===== src/rtl/prio_enc_rr.sv =====
`default_nettype none
// ============================================================================
// Module   : prio_enc_rr
// Purpose  : Registered N-line priority encoder with sticky pending register
//            and valid/ready grant handshake. Define PRIO_ENC_RR_ROUND_ROBIN_EN
//            for rotating priority; fixed lowest-index priority otherwise.
// Revision : 1.0 - initial release
// ============================================================================
module prio_enc_rr #(
  parameter int N = 8
) (
  input  logic                  clk,
  input  logic                  rst_n,
  input  logic                  dis,
  input  logic [N-1:0]          req,
  output logic [$clog2(N)-1:0]  y,
  output logic                  valid,
  input  logic                  ready,
  output logic [$clog2(N):0]    pend_cnt,
  output logic                  ovf
);

  localparam int W = $clog2(N);

  localparam logic [0:0]   c_idle  = 1'b0;
  localparam logic [0:0]   c_offer = 1'b1;
  localparam logic [N-1:0] c_one   = N'(1);
  localparam logic [W-1:0] c_last  = W'(N - 1);

  logic [0:0]   r_state;
  logic [N-1:0] r_pend;
  logic [W-1:0] r_y;
  logic [W:0]   r_cnt;
  logic         r_ovf;

  logic         w_accept;
  logic [N-1:0] w_clr;
  logic [N-1:0] w_pend_next;
  logic [W:0]   w_cnt_next;
  logic [W-1:0] w_ptr;
  logic [W-1:0] w_sel;

  function automatic logic [W-1:0] wrap_idx(input logic [W-1:0] base, input int off);
    int s;
    s = int'(base) + off;
    if (s >= N) s = s - N;
    return W'(s);
  endfunction

  assign w_accept    = (r_state == c_offer) && ready;
  assign w_clr       = w_accept ? (c_one << r_y) : '0;
  // Set wins over clear: a request on the bit being accepted keeps it pending.
  assign w_pend_next = (r_pend & ~w_clr) | req;

  always_comb begin
    w_cnt_next = '0;
    for (int i = 0; i < N; i++) begin
      w_cnt_next = w_cnt_next + (W+1)'(w_pend_next[i]);
    end
  end

  // Scan downward so the first set bit at or after the pointer wins.
  always_comb begin
    w_sel = '0;
    for (int k = N - 1; k >= 0; k--) begin
      if (r_pend[wrap_idx(w_ptr, k)]) w_sel = wrap_idx(w_ptr, k);
    end
  end

`ifdef PRIO_ENC_RR_ROUND_ROBIN_EN
  logic [W-1:0] r_ptr;

  always_ff @(posedge clk or negedge rst_n) begin
    if (!rst_n) begin
      r_ptr <= '0;
    end else if (!dis && w_accept) begin
      r_ptr <= (r_y == c_last) ? '0 : r_y + 1'b1;
    end
  end

  assign w_ptr = r_ptr;
`else
  assign w_ptr = '0;
`endif

  always_ff @(posedge clk or negedge rst_n) begin
    if (!rst_n) begin
      r_state <= c_idle;
      r_pend  <= '0;
      r_y     <= '0;
      r_cnt   <= '0;
      r_ovf   <= 1'b0;
    end else if (dis) begin
      r_state <= c_idle;
      r_pend  <= '0;
      r_y     <= '0;
      r_cnt   <= '0;
      r_ovf   <= 1'b0;
    end else begin
      r_pend <= w_pend_next;
      r_cnt  <= w_cnt_next;
      r_ovf  <= |(req & r_pend & ~w_clr);
      case (r_state)
        c_idle: begin
          if (|r_pend) begin
            r_state <= c_offer;
            r_y     <= w_sel;
          end
        end
        c_offer: begin
          if (ready) begin
            r_state <= c_idle;
            r_y     <= '0;
          end
        end
        default: begin
          r_state <= c_idle;
          r_y     <= '0;
        end
      endcase
    end
  end

  assign y        = r_y;
  assign valid    = (r_state == c_offer);
  assign pend_cnt = r_cnt;
  assign ovf      = r_ovf;

endmodule
`default_nettype wire


===== config.mk =====
export PLATFORM = asap7
export DESIGN_NAME = prio_enc_rr
export DESIGN_NICKNAME = d
export VERILOG_FILES = /design/src/rtl/prio_enc_rr.sv
export SDC_FILE = /design/constraint.sdc
export NUM_CORES = 1
export LEC_CHECK = 0
export BUFFER_PORTS_ARGS = -buffer_cell BUFx4_ASAP7_75t_R
export CAP_MARGIN = 20
export CELL_PAD_IN_SITES_DETAIL_PLACEMENT = 0
export CELL_PAD_IN_SITES_GLOBAL_PLACEMENT = 1
export CORE_MARGIN = 0.5
export CORE_UTILIZATION = 47
export CORNER = BC
export CTS_CLUSTER_SIZE = 20
export DETAILED_ROUTE_END_ITERATION = 10
export GPL_TIMING_DRIVEN = 0
export PLACE_DENSITY = 0.87
export SLEW_MARGIN = 30
export SYNTH_ARGS = -nofsm -noshare
export SYNTH_HDL_FRONTEND = slang
export SYNTH_SLANG_ARGS = --single-unit

===== constraint.sdc =====
# times in ps, capacitances in fF
create_clock -name clk -period 841 [get_ports clk]
set_clock_uncertainty 10 [all_clocks]
set_input_delay 84.1 -clock clk [delete_from_list [all_inputs] [get_ports clk]]
set_output_delay 84.1 -clock clk [all_outputs]
set_load 0.5 [all_outputs]

==> Yosys cells after proc, flatten, opt, wreduce, memory -nomap -nowiden <==
Index checks and enable logic that the tools add are counted.
Widths: inputs -> output; s select.
{ "totals": {"reg_bits": 17, "input_bits": 12, "out_inout_bits": 9} }
{ "classes": {"add_sub_neg": 7, "n_eq_ne": 2, "shifts": 1, "n_mux": 20, "bitwise": 6, "reduce_logical": 4} }
{ "op_table": {"columns": ["op", "count"], "rows": [
  ["$mux 3", 11],
  ["$and 8x8->8", 3],
  ["$add 4x1->4", 4],
  ["$mux 8", 2],
  ["$reduce_or 8->1", 2],
  ["$not 8->8", 1],
  ["$or 8x8->8", 1],
  ["$shl 1x3->8 const A", 1],
  ["$ne 3x3->1 const B", 2],
  ["$pmux 3 s2", 1],
  ["$add 3x1->4", 1],
  ["$mux 1", 4],
  ["$mux 4", 1],
  ["$add 2x1->3", 1],
  ["$add 1x1->2", 1],
  ["$pmux 1 s2", 1],
  ["$reduce_and 2->1", 1],
  ["$logic_and 1x1->1", 1],
  ["$not 1->1", 1]
]} }

==> Logic depth before layout (Yosys ltp) <==
Gate-level depths: netlist (run 1).
{ "depth": {"ltp_word": 13, "ltp_mapped": 12} }

==> Least setup slack after synthesis (run 1) <==
No wires, ideal clock.
{ "synth_path": {"path_type": "input to register", "startpoint": "in ready", "endpoint": "reg r_cnt[2] (netlist: pend_cnt[2])", "setup_ps": 5.9, "t_arrival_ps": 389.0, "required_time_ps": 825.1, "setup_slack_ps": 436.1, "stages": 11, "path_buffers": 0, "cell_sequence": "INVx1 -> OR5x1 -> AO21x1 -> FAx1 -> INVx1 -> FAx1 -> INVx1 -> FAx1 -> FAx1 -> OA211x2 -> OA211x2"} }
{ "synth_between": {"elab_chain_cells": 13} }
{ "synth_lines": {"columns": ["item", "line", "rtl"], "rows": [
  ["from (decl)", "18", "input logic ready,"],
  ["$logic_and 1x1->1 *", "50", "assign w_accept = (r_state == c_offer) && ready;"],
  ["$mux 8 *", "51", "assign w_clr = w_accept ? (c_one << r_y) : '0;"],
  ["$not 8->8 *", "53", "assign w_pend_next = (r_pend & ~w_clr) | req;"],
  ["$and 8x8->8 *", "53", null],
  ["$or 8x8->8 *", "53", null],
  ["$add 1x1->2", "58", "w_cnt_next = w_cnt_next + (W+1)'(w_pend_next[i]);"],
  ["$add 2x1->3", "58", null],
  ["$add 3x1->4", "58", null],
  ["$add 4x1->4 (3 in a row)", "58", null],
  ["$add 4x1->4 *", "58", null],
  ["$mux 4 *", "93", "end else if (dis) begin"],
  ["to (signal assigned)", "101", "r_cnt <= w_cnt_next;"],
  ["to (decl)", "33", "logic [W:0] r_cnt;"]
]} }
Mark *: on every way between the ends. The rest lies on a longest branch, timed or not.
A chain may end at the register's enable or synchronous reset.

==> Worst setup path after layout (run 1) <==
Same ends and word-level chain as after synthesis.

==> results.sh, run 1 <==
export IMPL_status="finished, final reports clean"
export IMPL_ctsHoldBuffers=0
export IMPL_dp_hpwl_um=217
export IMPL_clkLatencyLatePin_ps=33
export IMPL_finalCriticalPeriod_ps=428
export IMPL_htreeDepth=1
export IMPL_grt_pass1_vias=1039
export IMPL_setup_viol=0
export IMPL_final_area_um2=18.7
export IMPL_cp_data_arrival_time_ps=447
export IMPL_power_uw=77.4
export IMPL_fp_row_count=20
export IMPL_antenna_cells=0
export IMPL_die_w_um=6.56
export IMPL_setup_tns_ps=0
export IMPL_grt_pass1_wl_um=448
export IMPL_maxCapViolations=0
export IMPL_synth_xor_area_share_pct=1.10
export IMPL_place_congestion=0.483
export IMPL_grt_setup_unrepaired="false"
export IMPL_peakVddDrop_v=0.00157
export IMPL_hold_viol_final=0
export IMPL_cts_tree="done"
export IMPL_ys_warn_count=1
export IMPL_syn_inst=105
export IMPL_hp_class="register to register"
export IMPL_drc_errors=0
export IMPL_cts_setup_buffers=0
export IMPL_synth_avg_cell_area_um2=0.138
export IMPL_yosysUniqueCellTypes=28
export IMPL_cts_buffers=3
export IMPL_cp_common_cell="FAx1"
export IMPL_crit_slowest_cell="FAx1"
export IMPL_synth_comb_area_leader="simple AND/OR/NAND/NOR gates"
export IMPL_drtPass1Iterations=4
export IMPL_routedWlPerCell_um=1.43
export IMPL_nNetsFinal=162
export IMPL_vias_per_cell=6.18
export IMPL_drive_gt1_share_pct=33.8
export IMPL_wl_um=265
export IMPL_cp_end_kind="register"
export IMPL_portBuffers=20
export IMPL_drtAntennaViolNets=0
export IMPL_core_area_um2=29.7
export IMPL_cts_root_buf="BUFx2"
export IMPL_die_h_um=6.56
export IMPL_yosysSeqAreaShare_pct=44.4
export IMPL_power_density_nw_per_um2=4130
export IMPL_dieArea_um2=43.0
export IMPL_critPathMaxFanout=6
export IMPL_crit_buf_inv=4
export IMPL_busiest_layer="M2"
export IMPL_cts_sinks=17
export IMPL_cp_required_ps=860
export IMPL_syn2layout_area_growth_pct=28.9
export IMPL_start_util_pct=48.8
export IMPL_p_leak_nw=8.76
export IMPL_first_iter_violations=18
export IMPL_clock_path_buffers=2
export IMPL_critPathLaunchType="input port"
export IMPL_cp_slowest_stage_delay_ps=70
export IMPL_synth_simple_area_share_pct=22.6
export IMPL_placed_cell_area_um2=18.4
export IMPL_gr_total_overflow=0
export IMPL_path_cells="BUFx4 > INVx1 > OR5x1 > AO21x1 > FAx1 > INVx1 > FAx1 > INVx1 > FAx1 > FAx1 > OA211x2 > OA211x2"
export IMPL_fin_crit_sh_pct=50.9
export IMPL_instances_no_fill=185
export IMPL_vias=1144
export IMPL_tightest_slew_ps=89.4
export IMPL_dp_cells=181
export IMPL_synth_compound_area_share_pct=18.3
export IMPL_grt_m4_usage_pct=2.09
export IMPL_grt_start_max_net_pins=18
export IMPL_cts_resized=0
export IMPL_grt_total_usage_pct=8.56
export IMPL_ios=21
export IMPL_fmax_mhz=2340
export IMPL_cts_clk_slew_worst_paths_ps=22
export IMPL_slew_headroom_pct=72.1
export IMPL_synth_seq_cells=17
export IMPL_use_m2_pct=19.7
export IMPL_critical_path_top_delay_family="adder cells"
export IMPL_critical_path_class="input port to register"
export IMPL_m3_usage_pct=17.2
export IMPL_synth_area_um2=14.5
export IMPL_synth_fa_ha_area_share_pct=5.62
export IMPL_drv_slew=0
==> area by class of cell <==
type	instances	area (µm²)
Tap cell	40	1.17
Inverter	22	1.05
Buffer	1	0.0729
Tie cell	17	0.744
Clock buffer	4	0.292
Timing Repair Buffer	20	2.04
Multi-Input combinational cell	64	6.91
Fill cell	173	11.0
Sequential cell	17	6.44
==> power breakdown <==
group	total, mW	switching, mW	internal, mW
sequential	0.0293	0.00254	0.0268
clock	0.0159	0.00956	0.00636
combinational	0.0322	0.0150	0.0172
total	0.0774	0.0271	0.0503
==> routing by layer <==
metal	wire length [µm]	vias up
M5	10	0
M1	-	416
M2	101	630
M7	0	-
M3	134	81
M6	0	0
M4	20	17
==> Yosys cell counts (all sizes together) <==
cell type / instances / area share [%]
TIEHI: 1 / 0.30
INV: 22 / 7.2
FA: 4 / 5.6
OAI21: 1 / 0.80
AO21: 8 / 4.8
NOR2: 5 / 3.0
AO22: 1 / 0.90
DFFASRHQN: 17 / 44
OR2: 3 / 1.8
OR5: 3 / 2.4
AOI211: 1 / 1.2
AND5: 3 / 2.4
BUF: 1 / 0.50
NAND2: 1 / 0.60
AND2: 11 / 6.6
OR3: 4 / 2.4
XNOR2: 1 / 1.1
AOI21: 1 / 0.80
AO32: 4 / 3.2
AND3: 2 / 1.2
OR4: 1 / 0.70
OA21: 3 / 2.1
OA211: 3 / 2.4
AO221: 2 / 2.0
AND4: 2 / 1.4
==> layout by cell type (no fill, tap or decap), types with 2 or more instances in the layout <==
cell type    synthesis  layout
OR2x2                3       3
OR3x1                4       4
INVx1               19      19
OR5x1                3       3
AND4x1               2       2
OA21x2               3       3
AND3x1               2       2
NOR2x1               5       5
BUFx2                1       5
DFFASRHQNx1         17      17
AO32x1               4       4
AND2x2              11      11
TIEHIx1              1      17
AO21x1               8       8
BUFx4                0      20
AO221x1              2       2
AND5x1               3       3
FAx1                 4       4
OA211x2              3       3
==> flip-flops by register name (all words and copies together) (netlist names) <==
| name | cells |
|---|---|
| ovf | 1 |
| pend_cnt | 4 |
| r_pend | 8 |
| valid | 1 |
| y | 3 |
==> kinds of logic after synthesis <==
family | Yosys count
adders and majority gates | 4
xor gates and xnor gates | 1
and+or+nand+nor | 35
AOI/OAI and AO/OA | 24
buffers and inverters | 23
DFF | 17
other | 1
==> worst paths after layout <==
path	startpoint	to	slack, ps	cells past startpoint
setup reg to reg	valid$_DFF_PN0_	pend_cnt[2]$_DFF_PN0_	415	12
hold / removal	r_pend[1]$_DFF_PN0_	y[1]$_DFFE_PN0P_	38	1
setup / recovery	ready	pend_cnt[2]$_DFF_PN0_	413	12
hold reg to reg	r_pend[1]$_DFF_PN0_	y[1]$_DFFE_PN0P_	38	1
min in group asynchronous	rst_n	pend_cnt[1]$_DFF_PN0_	42	1
max in group asynchronous	rst_n	r_pend[4]$_DFF_PN0_	767	1
==> metrics by stage <==
| stage | utilization [%] | hold slack, ps | setup slack [ps] |
|---|---|---|---|
| 4_1_cts | 62.9 | 38.3 | 419 |
| 3_3_place_gp | 62.0 | 40.0 | 391 |
| 3_5_place_dp | 62.0 | 40.0 | 385 |
| 6_report | 62.9 | 37.9 | 413 |
| 5_1_grt | 62.9 | 41.0 | 406 |
| 2_1_floorplan | - | 37.5 | 436 |
Note: power is estimated with default switching activity, not from simulation.
==> inputs of run 2 (changes only) <==
--- a/config.mk
+++ b/config.mk
@@ -10,12 +10,12 @@
 export CELL_PAD_IN_SITES_DETAIL_PLACEMENT = 0
 export CELL_PAD_IN_SITES_GLOBAL_PLACEMENT = 1
 export CORE_MARGIN = 0.5
-export CORE_UTILIZATION = 47
+export CORE_UTILIZATION = 39
 export CORNER = BC
 export CTS_CLUSTER_SIZE = 20
 export DETAILED_ROUTE_END_ITERATION = 10
 export GPL_TIMING_DRIVEN = 0
-export PLACE_DENSITY = 0.87
+export PLACE_DENSITY = 0.78
 export SLEW_MARGIN = 30
 export SYNTH_ARGS = -nofsm -noshare
 export SYNTH_HDL_FRONTEND = slang
==> constraint.sdc (replaced) <==
# times in ps, capacitances in fF
create_clock -name clk -period 353 [get_ports clk]
set_clock_uncertainty 10 [all_clocks]
set_input_delay 35.3 -clock clk [delete_from_list [all_inputs] [get_ports clk]]
set_output_delay 35.3 -clock clk [all_outputs]
set_load 0.5 [all_outputs]
==> run 2 against run 1 <==
- the flow now finishes with violations (setup timing)
- global-route usage shrank 1.1 points
- count of clock-buffer cells in the layout is the same
- combinational power grew to 3.0 times the previous value
- non-clock buffer count grew 14
- core utilization shrank 6.4 points
- critical path type is now register to register
- via count grew 1.7%
- sequential share of layout area shrank 2.7 points
==> results.sh, run 2 (synthesized netlist as in run 1, its figures left out) <==
export IMPL_place_congestion=0.498
export IMPL_status="finished, violations left"
export IMPL_drtAntennaViolNets=0
export IMPL_whs_ps=3.39
export IMPL_m4WireLength_um=24
export IMPL_gr_total_overflow=0
export IMPL_crit_end="pend_cnt[1]$_DFF_PN0_"
export IMPL_crit_slowest_cell="DFFASRHQNx1"
export IMPL_syn2layout_area_growth_pct=40.0
export IMPL_nNetsFinal=176
export IMPL_cp_end_kind="register"
export IMPL_clock_path_buffers=2
export IMPL_cts_clk_slew_worst_paths_ps=22
export IMPL_layout_common_cells="20 x BUFx4, 18 x INVx1, 17 x DFFASRHQNx1, 17 x TIEHIx1, 12 x BUFx3"
export IMPL_drc_errors=0
export IMPL_cts_root_buf="BUFx2"
export IMPL_timing_rr_start="y[1]$_DFFE_PN0P_"
export IMPL_first_iter_violations=13
export IMPL_vias_per_cell=5.73
export IMPL_vias=1163
export IMPL_drtPass1Iterations=2
export IMPL_antenna_cells=0
export IMPL_ff2ff_setup_slack_ps=-27
export IMPL_largest_reg_flops=8
export IMPL_layout_commonest_cell="BUFx4"
export IMPL_critPathLaunchType="register"
export IMPL_setup_viol=4
export IMPL_grt_start_max_net_pins=18
export IMPL_critPathMaxFanout=5
export IMPL_fin_ws_ps=-27.3
export IMPL_hp_class="input port to register"
export IMPL_ios=21
export IMPL_violations="setup timing"
export IMPL_cts_tree="done"
export IMPL_cp_slowest_stage_delay_ps=58
export IMPL_htreeDepth=1
export IMPL_grt_pass1_vias=1116
export IMPL_hold_viol_final=0
export IMPL_portBuffers=20
export IMPL_power_density_nw_per_um2=9950
export IMPL_cp_data_arrival_time_ps=390
export IMPL_die_w_um=7.10
export IMPL_setup_tns_ps=-61.9
export IMPL_tightest_slew_ps=52.8
export IMPL_rr_worst_depth=12
export IMPL_dieArea_um2=50.4
export IMPL_wl_um=283
export IMPL_power_uw=202
export IMPL_core_area_um2=35.9
export IMPL_clkLatencyLatePin_ps=32
export IMPL_dp_hpwl_um=217
export IMPL_die_h_um=7.10
export IMPL_preCtsSetupSlack_ps=-54.4
export IMPL_reg2reg_to="pend_cnt[1]$_DFF_PN0_"
export IMPL_slew_headroom_pct=83.5
export IMPL_grt_pass1_wl_um=465
export IMPL_cp_common_cell="FAx1"
export IMPL_routedWlPerCell_um=1.39
export IMPL_critical_path_top_delay_family="adder cells"
export IMPL_fmax_mhz=2630
export IMPL_critical_path_class="register to register"
export IMPL_fin_crit_sh_pct=108
export IMPL_maxCapViolations=0
export IMPL_cp_startpoint="y[1]$_DFFE_PN0P_"
export IMPL_crit_buf_inv=3
export IMPL_grt_total_usage_pct=7.50
export IMPL_cts_buffers=3
export IMPL_post_route_util_pct=56.6
export IMPL_p_leak_nw=10.2
export IMPL_cp_required_ps=363
export IMPL_wl_m3_um=152
export IMPL_start_util_pct=40.4
export IMPL_grt_setup_unrepaired="true"
export IMPL_drv_slew=0
export IMPL_path_depth=12
export IMPL_cts_sinks=17
export IMPL_fp_row_count=22
export IMPL_drive_gt1_share_pct=41.5
export IMPL_path_cells="AND5x2 > NOR2x1 > OR2x2 > FAx1 > INVx1 > FAx1 > INVx1 > FAx1 > FAx1 > BUFx3 > OR3x1 > AOI21x1"
export IMPL_drt_m2_wl_um=99
export IMPL_peakVddDrop_v=0.00222
export IMPL_finalCriticalPeriod_ps=380
export IMPL_max_flop_register="r_pend"
[run 2: cell count changes in the layout (fill, tap and decap cells not counted), sizes merged]
cell	previous run	this run
BUF	25	39
[run 2: worst min-delay path by stage]
stage	start	endpoint	slack [ps]	cells after the start
3_5_place_dp	rst_n	r_pend[7]$_DFF_PN0_	35	1
4_1_cts	dis	pend_cnt[1]$_DFF_PN0_	3	2
2_1_floorplan	rst_n	ovf$_DFF_PN0_	8	0
5_1_grt	dis	pend_cnt[1]$_DFF_PN0_	2	2
3_3_place_gp	rst_n	r_pend[7]$_DFF_PN0_	35	1
6_report	dis	pend_cnt[1]$_DFF_PN0_	3	2
[run 2: power breakdown]
part | leakage [nW] | switching (mW) | internal [mW] | total [mW]
clock | 0.174 | 0.0224 | 0.0152 | 0.0376
combinational | 8.15 | 0.0408 | 0.0550 | 0.0958
sequential | 1.88 | 0.00523 | 0.0637 | 0.0690
[run 2: stage by stage]
stage | instance area, µm² | instances
after floorplan | 15.4 | 121
after global placement | 18.7 | 185
after detailed placement | 18.7 | 185
after CTS | 20.1 | 201
after global routing | 20.3 | 203
final | 20.3 | 203
[run 2: routing by layer]
layer	global-route usage, %	share of wire (%)	up-vias
M7	0	0	-
M5	2.15	2.8	0
M2	15.4	35	626
M4	2.19	8.5	16
M3	16.6	54	77
M1	-	-	444
M6	0	0	0
[run 2: cell type report]
cell class,count,area (µm²)
repair buffers,34,3.31
clock buffers,4,0.292
fillers,201,15.6
plain buffers,1,0.0729
well taps,44,1.28
inverters,22,1.08
tie cells,17,0.744
flip-flops and latches,17,6.44
multi-input cells,64,7.10
[run 2: timing repair]
item / 4_1_cts / 5_1_grt
hold buffers: 1 / 0
cloned: 0 / 0
endpoints found under the hold margin: 17 / 0
setup buffers: 11 / 2
pin swaps: 10 / 2
setup endpoints to repair: 4 / 4
resized for setup: 3 / 0
[run 2: worst reg2reg max path: cells and delay by family (launching register included)]
family	cells	stage delay (ps)
buffers and inverters	3	49
adder cells (fa/ha/maj)	4	156
AO/OA/AOI/OAI	1	9
flip-flops	1	58
AND/OR/NAND/NOR	4	87
==> inputs of run 3 (changes only) <==
--- a/config.mk
+++ b/config.mk
@@ -7,15 +7,14 @@
 export LEC_CHECK = 0
 export BUFFER_PORTS_ARGS = -buffer_cell BUFx4_ASAP7_75t_R
 export CAP_MARGIN = 20
-export CELL_PAD_IN_SITES_DETAIL_PLACEMENT = 0
-export CELL_PAD_IN_SITES_GLOBAL_PLACEMENT = 1
 export CORE_MARGIN = 0.5
-export CORE_UTILIZATION = 39
+export CORE_UTILIZATION = 49
 export CORNER = BC
 export CTS_CLUSTER_SIZE = 20
 export DETAILED_ROUTE_END_ITERATION = 10
 export GPL_TIMING_DRIVEN = 0
 export PLACE_DENSITY = 0.78
+export SETUP_SLACK_MARGIN = 40.0
 export SLEW_MARGIN = 30
 export SYNTH_ARGS = -nofsm -noshare
 export SYNTH_HDL_FRONTEND = slang
==> run 3 against run 2 <==
- the flow still finishes with violations (setup timing)
- final cell count fell by 2.0%
- register-to-register slack worse by 6 ps
- count of clock-buffer cells in the layout is the same
- maximum frequency down 1.5%
- core utilization is 12 points higher
- combinational power increased by 1%
- die area down 18%
- critical path type unchanged
- critical endpoint is now pend_cnt[2]$_DFF_PN0_
- largest cell class unchanged
==> results.sh, run 3 (synthesized netlist as in run 1, its figures left out) <==
export IMPL_intPower_uw=134
export IMPL_maxCapViolations=0
export IMPL_ff2ff_setup_slack_ps=-33
export IMPL_htreeDepth=1
export IMPL_dp_hpwl_um=224
export IMPL_wl_um=296
export IMPL_hold_start="dis"
export IMPL_setup_viol=4
export IMPL_cp_end_kind="register"
export IMPL_drive_gt1_share_pct=40.9
export IMPL_critPathMaxFanout=2
export IMPL_grt_pass1_wl_um=481
export IMPL_path_cells="BUFx3 > AND5x2 > NOR2x1 > OR2x2 > FAx1 > INVx1 > FAx1 > INVx1 > FAx1 > FAx1 > OA211x2 > OA211x2"
export IMPL_core_area_um2=29.2
export IMPL_cts_root_buf="BUFx2"
export IMPL_post_route_util_pct=69.0
export IMPL_crit_end="pend_cnt[2]$_DFF_PN0_"
export IMPL_cp_startpoint="y[2]$_DFFE_PN0P_"
export IMPL_grt_start_max_net_pins=18
export IMPL_grt_pass1_vias=1142
export IMPL_timing_rr_start="y[2]$_DFFE_PN0P_"
export IMPL_power_uw=204
export IMPL_drtAntennaViolNets=0
export IMPL_sequentialPowerShare_pct=33.7
export IMPL_dieArea_um2=41.5
export IMPL_gr_total_overflow=0
export IMPL_clkLatencyLatePin_ps=33
export IMPL_m4WireLength_um=20
export IMPL_ios=21
export IMPL_drt_m2_wl_um=102
export IMPL_critical_path_top_delay_family="adder cells"
export IMPL_whs_ps=3.62
export IMPL_die_h_um=6.44
export IMPL_grt_total_usage_pct=9.11
export IMPL_fin_crit_sh_pct=109
export IMPL_cts_tree="done"
export IMPL_preCtsSetupSlack_ps=-60.8
export IMPL_fin_ws_ps=-33.1
export IMPL_path_depth=12
export IMPL_antenna_cells=0
export IMPL_fmax_mhz=2590
export IMPL_layout_common_cells="20 x BUFx4, 18 x INVx1, 17 x DFFASRHQNx1, 17 x TIEHIx1, 13 x BUFx3"
export IMPL_p_leak_nw=10.1
export IMPL_wl_m3_um=162
export IMPL_fp_row_count=20
export IMPL_vias_per_cell=5.87
export IMPL_largest_reg_flops=8
export IMPL_max_flop_register="r_pend"
export IMPL_drc_errors=0
export IMPL_routedWlPerCell_um=1.49
export IMPL_comb_power_share_pct=47.6
export IMPL_violations="setup timing"
export IMPL_place_congestion=0.518
export IMPL_crit_slowest_cell="FAx1"
export IMPL_cp_required_ps=372
export IMPL_peakVddDrop_v=0.00414
export IMPL_p_clk_share_pct=18.7
export IMPL_cp_slowest_stage_delay_ps=49
export IMPL_vias=1168
export IMPL_cts_clk_slew_worst_paths_ps=23
export IMPL_power_density_nw_per_um2=10100
export IMPL_nNetsFinal=176
export IMPL_grt_setup_unrepaired="true"
export IMPL_cp_common_cell="FAx1"
export IMPL_tightest_slew_ps=52.1
export IMPL_finalCriticalPeriod_ps=386
export IMPL_start_util_pct=49.8
export IMPL_reg2reg_to="pend_cnt[2]$_DFF_PN0_"
export IMPL_crit_buf_inv=3
export IMPL_setup_tns_ps=-84.0
export IMPL_drv_slew=0
export IMPL_drtPass1Iterations=4
export IMPL_status="finished, violations left"
export IMPL_portBuffers=20
export IMPL_p_switching_uw=70.0
export IMPL_rr_worst_depth=12
export IMPL_cts_buffers=3
export IMPL_slew_headroom_pct=83.7
export IMPL_cp_data_arrival_time_ps=405
export IMPL_cts_sinks=17
export IMPL_die_w_um=6.44
export IMPL_layout_commonest_cell="BUFx4"
export IMPL_clock_path_buffers=2
export IMPL_hp_class="input port to register"
export IMPL_hold_viol_final=0
export IMPL_syn2layout_area_growth_pct=38.6
export IMPL_p_sw_share_pct=34.4
export IMPL_critPathLaunchType="register"
export IMPL_first_iter_violations=50
export IMPL_critical_path_class="register to register"
[run 3: what timing repair did]
| action | in CTS | in global routing |
|---|---|---|
| cloned | 0 | 0 |
| resized for setup | 1 | 0 |
| pin swaps | 8 | 1 |
| setup buffers | 10 | 3 |
| hold buffers | 1 | 0 |
| endpoints found under the hold margin | 17 | 0 |
| setup endpoints to repair | 4 | 4 |
[run 3: metal layers]
| metal | part of all wire, % | track usage [%] |
|---|---|---|
| M3 | 55 | 19.7 |
| M5 | 3.7 | 3.12 |
| M4 | 6.8 | 2.23 |
| M7 | 0 | 0 |
| M6 | 0 | 0 |
| M2 | 34 | 19.5 |
[run 3: area by class of cell]
class,instances,area [µm²]
Fill cell,175,9.04
Tie cell,17,0.744
Clock buffer,4,0.292
Multi-Input combinational cell,64,7.09
Sequential cell,17,6.44
Tap cell,40,1.17
Timing Repair Buffer,34,3.25
Buffer,1,0.0729
Inverter,22,1.06
[run 3: how the worst min path moves through the flow]
stage	endpoint	slack, ps	cells after the start
6_report	pend_cnt[1]$_DFF_PN0_	4	2
3_5_place_dp	y[2]$_DFFE_PN0P_	35	1
4_1_cts	pend_cnt[1]$_DFF_PN0_	3	2
5_1_grt	valid$_DFF_PN0_	2	2
2_1_floorplan	ovf$_DFF_PN0_	8	0
3_3_place_gp	y[2]$_DFFE_PN0P_	35	1
[run 3: power by group through the flow]
stage	Combinational, mW	Sequential (mW)	Clock [mW]
global route	0.100	0.0691	0.0408
detailed placement	0.0767	0.0717	0
floorplan	0.0544	0.0709	0
global placement	0.0751	0.0716	0
finish	0.0968	0.0687	0.0381
CTS	0.0944	0.0687	0.0383
[run 3: per-stage QoR]
stage	instance area, µm²	cells
3_3_place_gp	18.6	181
6_report	20.1	199
3_5_place_dp	18.6	181
4_1_cts	19.9	196
2_1_floorplan	15.4	121
5_1_grt	20.1	199
